<file path="src/rtl/lut_cfg_loader.sv">
`default_nettype none
// ============================================================================
// Module      : lut_cfg_loader
// Description : Serial loader for the configurable-cell truth tables. Takes a
//               framed MSB-first bit stream, checks even parity, and commits
//               all 4-bit tables to lut_cfg in a single edge.
// Revision    : 1.0 - initial release
// ============================================================================
module lut_cfg_loader #(
  parameter int N_CELLS = 4
) (
  input  logic                   clk,
  input  logic                   rst,
  input  logic                   cfg_start,
  input  logic                   cfg_valid,
  input  logic                   cfg_bit,
  output logic                   cfg_ready,
  output logic                   busy,
  output logic                   cfg_done,
  output logic                   cfg_err,
  output logic [4*N_CELLS-1:0]   lut_cfg
);

  localparam int CFG_BITS = 4 * N_CELLS;
  localparam int CNT_W    = $clog2(CFG_BITS + 1);

  typedef enum logic [1:0] {
    S_IDLE   = 2'd0,
    S_SHIFT  = 2'd1,
    S_PARITY = 2'd2,
    S_COMMIT = 2'd3
  } state_t;

  state_t              r_state;
  state_t              w_next;
  logic [CFG_BITS-1:0] r_shadow;
  logic [CNT_W-1:0]    r_cnt;
  logic                r_ready;
  logic                r_done;
  logic                r_err;
  logic [CFG_BITS-1:0] r_lut;

  logic w_xfer;
  logic w_restart;
  logic w_last_data;
  logic w_par_ok;
  logic w_par_err;

  // Handshake and frame-control qualifiers; a start during COMMIT is dropped
  always_comb begin
    w_xfer      = cfg_valid && r_ready;
    w_restart   = cfg_start && (r_state != S_COMMIT);
    w_last_data = (r_cnt == CNT_W'(CFG_BITS - 1));
    w_par_ok    = (cfg_bit == (^r_shadow));
    w_par_err   = (r_state == S_PARITY) && !cfg_start && w_xfer && !w_par_ok;
  end

  // State register
  always_ff @(posedge clk or posedge rst) begin
    if (rst) begin
      r_state <= S_IDLE;
    end else begin
      r_state <= w_next;
    end
  end

  // Next-state logic; a start outside COMMIT always restarts the frame
  always_comb begin
    w_next = r_state;
    case (r_state)
      S_IDLE: begin
        if (cfg_start) w_next = S_SHIFT;
      end
      S_SHIFT: begin
        if (cfg_start)                 w_next = S_SHIFT;
        else if (w_xfer && w_last_data) w_next = S_PARITY;
      end
      S_PARITY: begin
        if (cfg_start)   w_next = S_SHIFT;
        else if (w_xfer) w_next = w_par_ok ? S_COMMIT : S_IDLE;
      end
      S_COMMIT: begin
        w_next = S_IDLE;
      end
      default: w_next = S_IDLE;
    endcase
  end

  // Datapath: shadow shift, bit count, flags and the atomic table commit
  always_ff @(posedge clk or posedge rst) begin
    if (rst) begin
      r_shadow <= '0;
      r_cnt    <= '0;
      r_ready  <= 1'b0;
      r_done   <= 1'b0;
      r_err    <= 1'b0;
      r_lut    <= {N_CELLS{4'b1000}};
    end else begin
      // ready is registered from the next state so it never depends on cfg_valid
      r_ready <= (w_next == S_SHIFT) || (w_next == S_PARITY);
      r_done  <= (r_state == S_COMMIT);

      if (w_restart) begin
        r_shadow <= '0;
        r_cnt    <= '0;
        r_err    <= 1'b0;
      end else if ((r_state == S_SHIFT) && w_xfer) begin
        r_shadow <= {r_shadow[CFG_BITS-2:0], cfg_bit};
        r_cnt    <= r_cnt + CNT_W'(1);
      end

      if (w_par_err) begin
        r_err <= 1'b1;
      end

      if (r_state == S_COMMIT) begin
        r_lut <= r_shadow;
      end
    end
  end

  assign cfg_ready = r_ready;
  assign busy      = (r_state != S_IDLE);
  assign cfg_done  = r_done;
  assign cfg_err   = r_err;
  assign lut_cfg   = r_lut;

endmodule
`default_nettype wire

</file>
<file path="config.mk">
export PLATFORM = asap7
export DESIGN_NAME = lut_cfg_loader
export DESIGN_NICKNAME = d
export VERILOG_FILES = /design/src/rtl/lut_cfg_loader.sv
export SDC_FILE = /design/constraint.sdc
export NUM_CORES = 1
export LEC_CHECK = 0
export BUFFER_PORTS_ARGS = -buffer_cell BUFx3_ASAP7_75t_R
export CORE_MARGIN = 0.75
export CORE_UTILIZATION = 40
export CORNER = BC
export CTS_CLUSTER_SIZE = 12
export DETAILED_ROUTE_END_ITERATION = 8
export PLACE_DENSITY_LB_ADDON = 0.25
export SLEW_MARGIN = 20
export SYNTH_ARGS = -nofsm -noshare
export SYNTH_HDL_FRONTEND = slang
export SYNTH_SLANG_ARGS = --single-unit
</file>
<file path="constraint.sdc">
# times in ps, capacitances in fF
create_clock -name clk -period 250 [get_ports clk]
set_input_delay 50 -clock clk [delete_from_list [all_inputs] [get_ports clk]]
set_output_delay 50 -clock clk [all_outputs]
set_load 10 [all_outputs]
</file>
* Word-level counts from Yosys, hierarchy flattened
Cells that the tools add are included.
Storage, ports and cells: bits in registers 42, input bits 5, output and inout bits 20, logic and storage cells 44
Operators by class: $add $sub $neg 1, eq/ne operators 8, mux-type cells 13, reductions and logical operators 15
Operators by type and width (number):
- $mux 16 | 2
- $reduce_xor 16->1 | 1
- $mux 2 | 6
- $mux 5 | 2
- $pmux 2 s4 | 1
- $logic_and 1x1->1 | 7
- $eq 2x2->1 const B | 3
- $reduce_bool 2->1 | 3
- $add 5x1->5 const B | 1
- $eq 5x4->1 const B | 1
- $eq 2x1->1 const B | 2
- $logic_not 1->1 | 2
- $logic_not 2->1 | 1
- $mux 1 | 2
- $ne 2x2->1 const B | 1
- $eq 1x1->1 | 1
- $logic_or 1x1->1 | 1

* Logic depth before layout (Yosys ltp)
Gate-level depths: netlist of run 1.
word-level depth 8, mapped depth 7, gate-level depth less buffers 6

* Worst setup path after synthesis of run 1
No wires, ideal clock.
kind register to register, start reg r_ready (netlist: cfg_ready), end reg r_state[1], library setup time 14.6 ps, arrival 182.6 ps, required time 235.4 ps, setup slack 52.8 ps, stages on the path, launching flop included 8, buffers on the path 1, period minus slack after synthesis 197.2 ps, path through DFFASRHQNx1 INVx3 NAND2x2 OR4x1 BUFx6f OR4x1 NAND2x1 OA21x2
Between the ends: longest elaborated chain between the ends 5, elaborated cells on any way between the ends 7, classes of those cells mux (5); reduce/logical (2)
RTL lines:
- start, declared | line 38 | logic r_ready;
- start signal, assigned | line 100 | r_ready <= (w_next == S_SHIFT) || (w_next == S_PARITY);
- $logic_and 1x1->1 * | line 51 | w_xfer = cfg_valid && r_ready;
- $logic_and 1x1->1 | line 76 | else if (w_xfer && w_last_data) w_next = S_PARITY;
- $mux 2 | line 76
- $mux 2 | line 75 | if (cfg_start) w_next = S_SHIFT;
- $pmux 2 s4 * | line 70 | case (r_state)
- named net w_next[1] | line 35 | state_t w_next;
- end signal, assigned | line 63 | r_state <= w_next;
- end, declared | line 34 | state_t r_state;
Mark *: on every way through the listed nets, which the timed path passes. The rest lies on a longest branch. A chain may end at the register's enable or synchronous reset.

* Worst setup path after layout of run 1
start reg r_state[0], end reg r_shadow[0]
Between the ends: longest elaborated chain between the ends 3, elaborated cells on any way between the ends 6, classes of those cells eq/ne (2); mux (1); reduce/logical (3)
RTL lines:
- $ne 2x2->1 or $eq 2x1->1 (tied branches) | line 52, 107
- $logic_and 1x1->1, on equally long branches | line 52, 107
- $mux 16 or $reduce_bool 2->1 (tied branches)
- end signal, assigned | line 108 | r_shadow <= {r_shadow[CFG_BITS-2:0], cfg_bit};
- end, declared | line 36 | logic [CFG_BITS-1:0] r_shadow;
Several ways; a longest one is shown, not always the timed one.

==> results of run 1 <==
registers in the layout, indices dropped and copies added (netlist names):
| signal | flops |
|---|---|
| r_cnt | 5 |
| cfg_done | 1 |
| lut_cfg | 16 |
| r_state | 2 |
| cfg_err | 1 |
| cfg_ready | 1 |
| r_shadow | 16 |
synth_stat cells:
cell type	count
AND2x2	1
AND3x1	2
AND4x1	2
AO21x1	7
AO21x2	1
AO32x1	1
AOI21x1	1
BUFx2	7
BUFx6f	1
DFFASRHQNx1	42
INVx1	28
INVx3	1
NAND2x1	20
NAND2x2	1
NOR2x1	3
OA211x2	1
OA21x2	18
OA22x2	1
OAI21x1	3
OAI22x1	15
OR2x2	2
OR3x1	3
OR4x1	2
OR5x1	2
TIEHIx1	1
XNOR2x1	3
XNOR2x2	12
XOR2x2	1
worst max-delay path: stages (launching register included):
cell and delay (ps):
DFFASRHQNx1 60, INVx1 20, AND3x1 24, OA21x2 35, BUFx3 30, NOR2x1 10
AO21x1 17
power groups by stage:
stage          Sequential (mW)  Combinational, mW  Clock (mW)
6_report                 0.171             0.0916       0.170
2_1_floorplan            0.175             0.0742           0
3_3_place_gp             0.176             0.0919           0
4_1_cts                  0.171             0.0921       0.173
3_5_place_dp             0.176             0.0919           0
5_1_grt                  0.171             0.0956       0.179
metal layers:
layer / GRT usage [%] / up-vias / share of wire, %
M7: 0 / - / 0
M6: 0 / 0 / 0
M5: 2.16 / 0 / 3.5
M4: 1.95 / 18 / 6.6
M3: 10.4 / 67 / 45
M2: 14.7 / 1003 / 44
M1: - / 685 / -
logic make-up after synthesis:
kind of cell / Yosys count
AND/OR/NAND/NOR: 38
XOR/XNOR: 16
buffers and inverters: 37
AO/OA/AOI/OAI: 48
flip-flops: 42
other: 1
area by class of cell:
class	count	area, um2
flip-flops and latches	42	15.9
clock inverters	1	0.0729
well taps	62	1.81
tie cells	42	1.84
inverters	29	1.30
multi-input cells	102	11.7
fillers	413	35.8
repair buffers	30	2.62
clock buffers	7	0.831
how the worst min path moves through the flow:
stage,start,endpoint,slack [ps],cells past startpoint
final,cfg_bit,r_shadow[0],21,2
after global routing,cfg_bit,r_shadow[0],19,2
after CTS,cfg_bit,r_shadow[0],20,2
after detailed placement,r_shadow[15],r_shadow[15],45,1
after global placement,r_shadow[15],r_shadow[15],45,1
after floorplan,r_shadow[15],r_shadow[15],43,1
==> summary.md, run 1 <==
| Metric | Value |
|---|---|
| # nets final | `257` |
| Root Driver | `BUFx2` |
| Gate power share | `21.2%` |
| CP Launch Type | `register` |
| R2R cell count | `6` |
| Hold buffers post-CTS | `0` |
| Area growth from synthesis to layout | `21.9%` |
| Vias | `1,773` |
| Worst R2R Start | `r_state[0]` |
| Post-synthesis xor/xnor area fraction | `8.81%` |
| Critical path class | `register to register` |
| Internal | `0.280 mW` |
| Wire per inst | `1.44 um` |
| Adder-Cell Fraction of Synth Area | `0%` |
| Syn Std Cell Area | `29.6 um2` |
| GPL Wtd Cong | `0.564` |
| Simple-Gate Fraction of Synth Area | `11.8%` |
| Synth top area cells | `DFFASRHQNx1 54%, OAI22x1 7.4%, XNOR2x2 6.5%` |
| Drt first pass iters | `3` |
| Final WL | `455 um` |
| Final instance area | `36.1 um2` |
| DRC viols | `0` |
| Final slew viol count | `0` |
| WL M4 | `30 um` |
| Seq/Total Area, Yosys | `53.8%` |
| Worst-Skew Late Latency | `40 ps` |
| WP data required | `288 ps` |
| IO Port Bufs | `24` |
| CP Capture Type | `register` |
| CTS Sinks | `42` |
| Reg2reg end | `r_shadow[0]` |
| H-tree depth | `2` |
| Initial core utilization | `41.2%` |
| Vias in the first global route | `1,632` |
| Average vias per placed instance | `5.63` |
| Psw | `0.152 mW` |
| Power Density | `12,000 nW/um2` |
| Reg clk slew, reported paths | `29 ps` |
| Final hold violations | `0` |
| Worst VDD drop | `3700 uV` |
| Wire length on M3 | `206 um` |
| Setup crit start | `r_state[0]` |
| Number of buffers created by CTS | `5` |
| Worst-Margin Slew | `87.3 ps` |
| Number of setup buffers added after CTS | `0` |
| HPWL after DPL | `331 um` |
| Ant diodes | `0` |
| Largest family of logic cells by synthesized area | `compound AO/OA/AOI/OAI gates` |
| Leak | `17.2 nW` |
| Post-DRT Antenna Nets | `0` |
| Dpl cell area | `35.2 um2` |
| Yosys cell types | `28` |
| CTS resizes | `0` |
| Synth area leader | `DFFASRHQNx1` |
| Syn Area/Cell | `0.163 um2` |
| Final setup TNS | `0 ps` |
| Tmin final | `201 ps` |
| Die area | `102 um2` |
| Fmax | `4.98 GHz` |
| Hold WS | `21.1 ps` |
| Post-synthesis register bit count | `42` |
| CP Capture Point | `r_shadow[0]` |
| CTS tree | `done` |
| Sw Ratio | `35.3%` |
| Status | `completed` |
| WP data arrival | `239 ps` |
| Hold crit path type | `input pin to register` |
| Final WS setup | `49.2 ps` |
| Tot Pwr | `0.432 mW` |
| Top cell type's share of synthesized area | `53.8%` |
| Clk_skew | `4.13 ps` |
| # IOs | `25` |
| Part of the power in registers | `39.5%` |
| Share of layout cells above drive strength 1 | `30.4%` |
| M2 Wirelength | `201 um` |
| Mapped Cells | `182` |
| Core ar. | `71.9 um2` |
| Detailed router's first-iteration violation count | `24` |
| Reg-to-reg slack, setup | `49 ps` |
| RSZ-0062 raised after global routing | `false` |
| Place WS | `55.1 ps` |
| Dpl cells | `307` |
| Global-route wire length before repair | `761 um` |
| CP max FO | `12` |
| Tot GR Track Use | `5.90%` |
| # setup viols final | `0` |
| Die X | `10.1 um` |
| Compound-Gate Fraction of Synth Area | `18.9%` |
| Synth warn | `1` |
| GRT overflow | `0` |
| CTS Buffer Depth | `2` |
| Die height | `10.1 um` |
| # rows | `31` |
| Final Util | `50.2%` |
| Rel. slew slack | `72.7%` |
| Post-route clock period utilization | `80.3%` |
| Most frequent cells in the layout | `42 x DFFASRHQNx1, 42 x TIEHIx1, 30 x BUFx3` |
| Largest net degree at the start of global routing | `24` |
| Clock power share | `39.3%` |
| Post-route insts no fill | `315` |
| Number of max-cap violations | `0` |
No activity file was read; power rests on OpenSTA's default activity.
==> run 2: changes to the inputs <==
ABC_AREA = 1   (was unset)
clock period = 166 ps   (was 250 ps; I/O delays follow)
==> run 2 against run 1 <==
Against the previous run: the flow now finishes with violations (setup timing); flip-flop and latch count did not move; power increased by 20%; area after synthesis increased by 8.2%; cell area rose by 16%; cell count grew 22%; combinational power down 16%; count of clock-buffer cells in the layout is the same; via count increased by 18%; critical path type unchanged; critical endpoint is now cfg_ready; largest cell class unchanged; largest power group is now the clock network.
==> summary.md, run 2 <==
| Metric | Value |
|---|---|
| Status | `complete, but fails checks (was completed)` |
| Violated checks | `setup timing` |
| CP Capture Type | `register (unchanged)` |
| Dpl cell area | `39.6 um2 (was 35.2 um2)` |
| Final setup TNS | `-213 ps (was 0 ps)` |
| Leak | `22.9 nW (was 17.2 nW)` |
| Die height | `10.5 um (was 10.1 um)` |
| IO Port Bufs | `24 (unchanged)` |
| Rel. slew slack | `72.0% (was 72.7%)` |
| CTS tree | `done (unchanged)` |
| # rows | `32 (was 31)` |
| Most used DFF post-synth | `DFFASRHQNx1 (unchanged)` |
| # nets final | `325 (was 257)` |
| Tot GR Track Use | `6.44% (was 5.90%)` |
| Most frequent cells in the layout | `51 x INVx1, 47 x BUFx3, 42 x DFFASRHQNx1, 42 x TIEHIx1, 23 x NOR2x1 (was 42 x DFFASRHQNx1, 42 x TIEHIx1, 30 x BUFx3)` |
| Part of the power in registers | `42.1% (was 39.5%)` |
| Final WS setup | `-49.4 ps (was 49.2 ps)` |
| Syn Area/Cell | `0.143 um2 (was 0.163 um2)` |
| Final instance area | `41.9 um2 (was 36.1 um2)` |
| Worst-Skew Late Latency | `41 ps (was 40 ps)` |
| Area growth from synthesis to layout | `30.7% (was 21.9%)` |
| Critical path class | `register to register (unchanged)` |
| Synth warn | `1 (unchanged)` |
| CP max stage delay | `60 ps (about the same)` |
| Post-synthesis register bit count | `42 (unchanged)` |
| FFs w/ async S/R, synth | `100% (unchanged)` |
| Fmax | `4.64 GHz (was 4.98 GHz)` |
| Wire per inst | `1.36 um (was 1.44 um)` |
| Count leader, synth | `INVx1 (was DFFASRHQNx1)` |
| Clock power share | `43.0% (was 39.3%)` |
| Simple-Gate Fraction of Synth Area | `12.4% (was 11.8%)` |
| # IOs | `25 (unchanged)` |
| DRC viols | `0 (unchanged)` |
| Post-route clock period utilization | `130% (was 80.3%)` |
| Ant diodes | `0 (unchanged)` |
| Internal | `0.344 mW (was 0.280 mW)` |
| Synth area leader | `DFFASRHQNx1 (unchanged)` |
| CTS Sinks | `42 (unchanged)` |
| Vias | `2,097 (was 1,773)` |
| Synth top cells by count | `55 x INVx1, 42 x DFFASRHQNx1, 25 x NOR2x1 (was 42 x DFFASRHQNx1, 28 x INVx1, 20 x NAND2x1)` |
| WP data required | `194 ps (was 288 ps)` |
| CP max FO | `4 (was 12)` |
| Global-route wire length before repair | `919 um (was 761 um)` |
| Power Density | `12,400 nW/um2 (was 12,000 nW/um2)` |
| Yosys cell types | `20 (was 28)` |
| Sw Ratio | `33.8% (was 35.3%)` |
| GPL Wtd Cong | `0.534 (was 0.564)` |
| Final slew viol count | `0 (unchanged)` |
| Die X | `10.5 um (was 10.1 um)` |
| Hold buffers post-CTS | `0 (unchanged)` |
| Vias in the first global route | `2,109 (was 1,632)` |
| Final WL | `525 um (was 455 um)` |
| Number of buffers created by CTS | `5 (unchanged)` |
| Most common cell after layout, fill and taps aside | `INVx1` |
| GRT overflow | `0 (unchanged)` |
| Worst-Margin Slew | `89.6 ps (was 87.3 ps)` |
| Clk_skew | `4.98 ps (was 4.13 ps)` |
| Final Util | `54.4% (was 50.2%)` |
| Top cell type's share of synthesized area | `49.7% (was 53.8%)` |
| Slowest cell on crit path | `DFFASRHQNx1 (unchanged)` |
| Compound-Gate Fraction of Synth Area | `16.7% (was 18.9%)` |
| Adder-Cell Fraction of Synth Area | `0% (unchanged)` |
| Number of max-cap violations | `0 (unchanged)` |
| # setup viols final | `24 (was 0)` |
| WP data arrival | `243 ps (was 239 ps)` |
| Die area | `109 um2 (was 102 um2)` |
| Gate power share | `14.9% (was 21.2%)` |
| Post-DRT Antenna Nets | `0 (unchanged)` |
| Post-synthesis xor/xnor area fraction | `11.5% (was 8.81%)` |
| Tmin final | `215 ps (was 201 ps)` |
| Crit path cell chain | `BUFx3, XNOR2x2, NOR2x1, OAI21x1, INVx1, OAI21x1, AOI21x1, NOR2x1, NAND2x1, AOI21x1, XOR2x1 (was INVx1, AND3x1, OA21x2, BUFx3, NOR2x1, AO21x1)` |
| Detailed router's first-iteration violation count | `30 (was 24)` |
| Worst VDD drop | `3550 uV (was 3700 uV)` |
| Seq/Total Area, Yosys | `49.7% (was 53.8%)` |
| Largest family of logic cells by synthesized area | `compound AO/OA/AOI/OAI gates (unchanged)` |
| Final hold violations | `0 (unchanged)` |
| Place WS | `-45.5 ps (was 55.1 ps)` |
| Reg clk slew, reported paths | `29 ps (about the same)` |
| Syn Std Cell Area | `32.0 um2 (was 29.6 um2)` |
| RSZ-0062 raised after global routing | `true (was false)` |
| CTS Buffer Depth | `2 (unchanged)` |
| Psw | `0.176 mW (was 0.152 mW)` |
| Average vias per placed instance | `5.45 (was 5.63)` |
| Mapped Cells | `224 (was 182)` |
| Hold crit path type | `input pin to async pin (was input pin to register)` |
| H-tree depth | `2 (unchanged)` |
| Initial core utilization | `41.6% (was 41.2%)` |
| Drt first pass iters | `4 (was 3)` |
| CP Launch Type | `register (unchanged)` |
| Synth top area cells | `DFFASRHQNx1 50%, INVx1 7.5%, NOR2x1 6.8% (was DFFASRHQNx1 54%, OAI22x1 7.4%, XNOR2x2 6.5%)` |
| Largest net degree at the start of global routing | `34 (was 24)` |
| Core ar. | `77.0 um2 (was 71.9 um2)` |
| Share of layout cells above drive strength 1 | `29.3% (was 30.4%)` |
| HPWL after DPL | `387 um (was 331 um)` |
| Root Driver | `BUFx2 (unchanged)` |
## run 2: cell types whose count changed after synthesis, moves of 4 or more
| cell | previous run | this run |
|---|---|---|
| AND3x1 | 2 | 7 |
| AO21x1 | 7 | 19 |
| OA21x2 | 18 | 3 |
| XOR2x2 | 1 | 7 |
| NAND2x1 | 20 | 5 |
| XNOR2x2 | 12 | 4 |
| AOI21x1 | 1 | 5 |
| NOR2x1 | 3 | 25 |
| INVx1 | 28 | 55 |
| AO32x1 | 1 | 17 |
| OAI22x1 | 15 | 0 |
| XOR2x1 | 0 | 11 |
## run 2: final timing paths
check / startpoint / depth (start not counted) / slack, ps / endpoint
worst max register to register: r_shadow[11] / 11 / -49 / cfg_ready
min in group clk: cfg_bit / 3 / 20 / r_shadow[0]
worst min-delay path: rst / 2 / 8 / r_shadow[8]
max in group asynchronous: rst / 3 / 104 / r_cnt[0]
worst max-delay path: r_shadow[11] / 11 / -49 / cfg_ready
worst min register to register: cfg_err / 2 / 47 / cfg_err
## run 2: layout make-up
cell class | instances | area (um2)
fill | 453 | 35.1
sequential | 42 | 15.9
multi-input combinational | 117 | 13.4
timing repair buffer | 57 | 5.57
inverter | 55 | 2.48
tap | 64 | 1.87
tie | 42 | 1.84
clock buffer | 7 | 0.671
clock inverter | 1 | 0.102
## run 2: stage by stage
stage / hold WS [ps] / std cells / total power [mW]
6_report: 7.53 / 385 / 0.519
5_1_grt: 6.29 / 385 / 0.541
4_1_cts: 7.11 / 382 / 0.524
3_5_place_dp: 46.7 / 368 / 0.297
3_3_place_gp: 46.7 / 368 / 0.296
2_1_floorplan: 38.6 / 265 / 0.280
## run 2: timing repair
| action | in CTS | in global routing |
|---|---|---|
| setup buffers | 4 | 3 |
| gates resized for setup | 15 | 6 |
| gates cloned | 2 | 0 |
| setup endpoints to repair | 20 | 34 |
| pin swaps | 6 | 6 |
## run 2: power groups by stage
stage                     Sequential [mW]  Combinational (mW)  Clock (mW)
after detailed placement            0.226              0.0709           0
after global routing                0.219              0.0824       0.239
after floorplan                     0.226              0.0535           0
final                               0.219              0.0773       0.223
after global placement              0.226              0.0700           0
after CTS                           0.219              0.0770       0.228
## run 2: kinds of logic after synthesis
family / Yosys count
buffers and inverters: 64
other: 1
DFF: 42
and+or+nand+nor: 44
xor gates and xnor gates: 22
AOI/OAI and AO/OA: 51
## run 2: critical path: cells and delay by family, from the launching register on
family                 cells  cell delay [ps]
buffers and inverters      2               30
XOR/XNOR                   2               37
flip-flops                 1               60
AO/OA/AOI/OAI              4               48
AND/OR/NAND/NOR            3               29
## run 2: layer usage
| metal | track usage (%) | vias to the layer above | routed length (um) |
|---|---|---|---|
| M1 | - | 837 | - |
| M2 | 13.4 | 1162 | 196 |
| M7 | 0 | - | 0 |
| M5 | 1.65 | 0 | 12 |
| M4 | 2.09 | 21 | 42 |
| M6 | 0 | 0 | 0 |
| M3 | 14.1 | 77 | 273 |
==> run 3: changes to the inputs <==
TNS_END_PERCENT = 30   (was unset)
==> run 3 against run 2 <==
Against the previous run: the flow still finishes with violations (setup timing); register-to-register slack barely moved; count of clock-buffer cells in the layout down 2; first-iteration DRC count up 83%; die area unchanged; sequential power about the same; non-clock buffer count shrank 4; critical path type unchanged; largest cell class unchanged; highest routed layer unchanged.
==> summary.md, run 3 (synthesis gave the netlist of run 2 again) <==
| Metric | Value |
|---|---|
| Number of buffers created by CTS | `5 (unchanged)` |
| Status | `complete, but fails checks (unchanged)` |
| Die X | `10.5 um (unchanged)` |
| # nets final | `321 (was 325)` |
| Largest net degree at the start of global routing | `22 (was 34)` |
| Core ar. | `77.0 um2 (unchanged)` |
| Tot GR Track Use | `6.39% (was 6.44%)` |
| Reg-to-reg slack, setup | `-48 ps (was -49 ps)` |
| Global-route wire length before repair | `913 um (was 919 um)` |
| Tmin final | `214 ps (was 215 ps)` |
| RSZ-0062 raised after global routing | `true (unchanged)` |
| CTS tree | `done (unchanged)` |
| Reg clk slew, reported paths | `33 ps (was 29 ps)` |
| Wire length on M3 | `255 um (was 273 um)` |
| Hold WS | `2.42 ps (was 7.53 ps)` |
| Tot Pwr | `0.489 mW (was 0.519 mW)` |
| Ant diodes | `0 (unchanged)` |
| Area growth from synthesis to layout | `28.3% (was 30.7%)` |
| Post-route clock period utilization | `129% (was 130%)` |
| Leak | `21.8 nW (was 22.9 nW)` |
| R2R cell count | `9 (was 11)` |
| Power Density | `11,900 nW/um2 (was 12,400 nW/um2)` |
| Die area | `109 um2 (unchanged)` |
| # rows | `32 (unchanged)` |
| Final WS setup | `-48.1 ps (was -49.4 ps)` |
| Vias in the first global route | `2,074 (was 2,109)` |
| GRT overflow | `0 (unchanged)` |
| H-tree depth | `2 (unchanged)` |
| # setup viols final | `16 (was 24)` |
| Violated checks | `setup timing (unchanged)` |
| Die height | `10.5 um (unchanged)` |
| GPL Wtd Cong | `0.536 (was 0.534)` |
| Final hold violations | `0 (unchanged)` |
| # IOs | `25 (unchanged)` |
| Post-DRT Antenna Nets | `0 (unchanged)` |
| WP data required | `197 ps (was 194 ps)` |
| Vias | `2,081 (was 2,097)` |
| CP max FO | `4 (unchanged)` |
| Final slew viol count | `0 (unchanged)` |
| Final WL | `508 um (was 525 um)` |
| DRC viols | `0 (unchanged)` |
| Hold crit path type | `input pin to async pin (unchanged)` |
| Detailed router's first-iteration violation count | `55 (was 30)` |
| CTS Buffer Depth | `2 (unchanged)` |
| Initial core utilization | `41.6% (unchanged)` |
| M2 Wirelength | `206 um (was 196 um)` |
| HPWL after DPL | `388 um (was 387 um)` |
| Final Util | `53.4% (was 54.4%)` |
| Worst VDD drop | `3850 uV (was 3550 uV)` |
| WP data arrival | `245 ps (was 243 ps)` |
| Worst-Skew Late Latency | `42 ps (was 41 ps)` |
| Clk_skew | `4.02 ps (was 4.98 ps)` |
| Number of max-cap violations | `0 (unchanged)` |
| Place WS | `-44.7 ps (was -45.5 ps)` |
| Critical path class | `register to register (unchanged)` |
| Fmax | `4.67 GHz (was 4.64 GHz)` |
| Drt first pass iters | `3 (was 4)` |
| Dpl cell area | `39.9 um2 (was 39.6 um2)` |
| Wire per inst | `1.33 um (was 1.36 um)` |
| Share of layout cells above drive strength 1 | `27.4% (was 29.3%)` |
| Worst R2R Start | `r_shadow[11] (unchanged)` |
| Most common cell after layout, fill and taps aside | `INVx1 (unchanged)` |
| Root Driver | `BUFx2 (unchanged)` |
| Average vias per placed instance | `5.46 (was 5.45)` |
| CP Launch Type | `register (unchanged)` |
| IO Port Bufs | `24 (unchanged)` |
| Worst-Margin Slew | `87.3 ps (was 89.6 ps)` |
| WL M4 | `34 um (was 42 um)` |
| CP Capture Type | `register (unchanged)` |
| Fillers | `420 (was 453)` |
| Reg2reg end | `cfg_ready (unchanged)` |
| Rel. slew slack | `72.7% (was 72.0%)` |
| CTS Sinks | `42 (unchanged)` |
| Final instance area | `41.1 um2 (was 41.9 um2)` |
| Most frequent cells in the layout | `53 x INVx1, 49 x BUFx3, 42 x DFFASRHQNx1, 42 x TIEHIx1, 24 x NOR2x1 (was 51 x INVx1, 47 x BUFx3, 42 x DFFASRHQNx1, 42 x TIEHIx1, 23 x NOR2x1)` |
-- run 3: timing repair --
action                                  4_1_cts  5_1_grt
resized for setup                             3        4
pin swaps                                     0        4
hold buffers                                  0        0
endpoints found under the setup margin        6       23
setup buffers                                 0        0
-- run 3: worst max-delay path, cell delays in order, from the launching register on --
cell,delay (ps)
DFFASRHQNx1,61
XOR2x1,30
XOR2x2,30
NOR2x1,8
OAI21x1,11
AOI21x1,13
NOR2x1,12
NAND2x1,8
AOI21x1,14
XOR2x1,17
-- run 3: where the power goes --
group	switching, mW	internal (mW)
Clock	0.143	0.0560
Sequential	0.00214	0.217
Combinational	0.0433	0.0276
-- run 3: layer usage --
metal | track usage [%] | part of all wire (%) | up-vias
M1 | - | - | 827
M2 | 14.1 | 41 | 1166
M3 | 13.2 | 50 | 71
M4 | 2.17 | 6.7 | 17
M5 | 1.65 | 2.2 | 0
M6 | 0 | 0 | 0
M7 | 0 | 0 | -
-- run 3: layout make-up --
class | instances | area [um2] | area share (%)
inverters | 55 | 2.43 | 5.92
well taps | 64 | 1.87 | 4.54
repair buffers | 53 | 4.87 | 11.8
multi-input cells | 117 | 13.3 | 32.4
flip-flops and latches | 42 | 15.9 | 38.7
clock buffers | 5 | 0.365 | 0.887
tie cells | 42 | 1.84 | 4.47
clock inverters | 3 | 0.496 | 1.21
-- run 3: worst max path at each step --
| stage | startpoint | endpoint | cells past startpoint |
|---|---|---|---|
| global placement | r_shadow[11] | cfg_ready | 9 |
| global route | r_shadow[11] | cfg_ready | 9 |
| CTS | r_shadow[11] | cfg_ready | 9 |
| floorplan | r_shadow[11] | cfg_ready | 9 |
| detailed placement | r_shadow[11] | cfg_ready | 10 |
| finish | r_shadow[11] | cfg_ready | 9 |
-- run 3: metrics by stage --
step,setup TNS (ps),std cells
CTS,-163,381
detailed placement,-143,373
global route,-252,381
global placement,-135,373
floorplan,-289,265
finish,-167,381
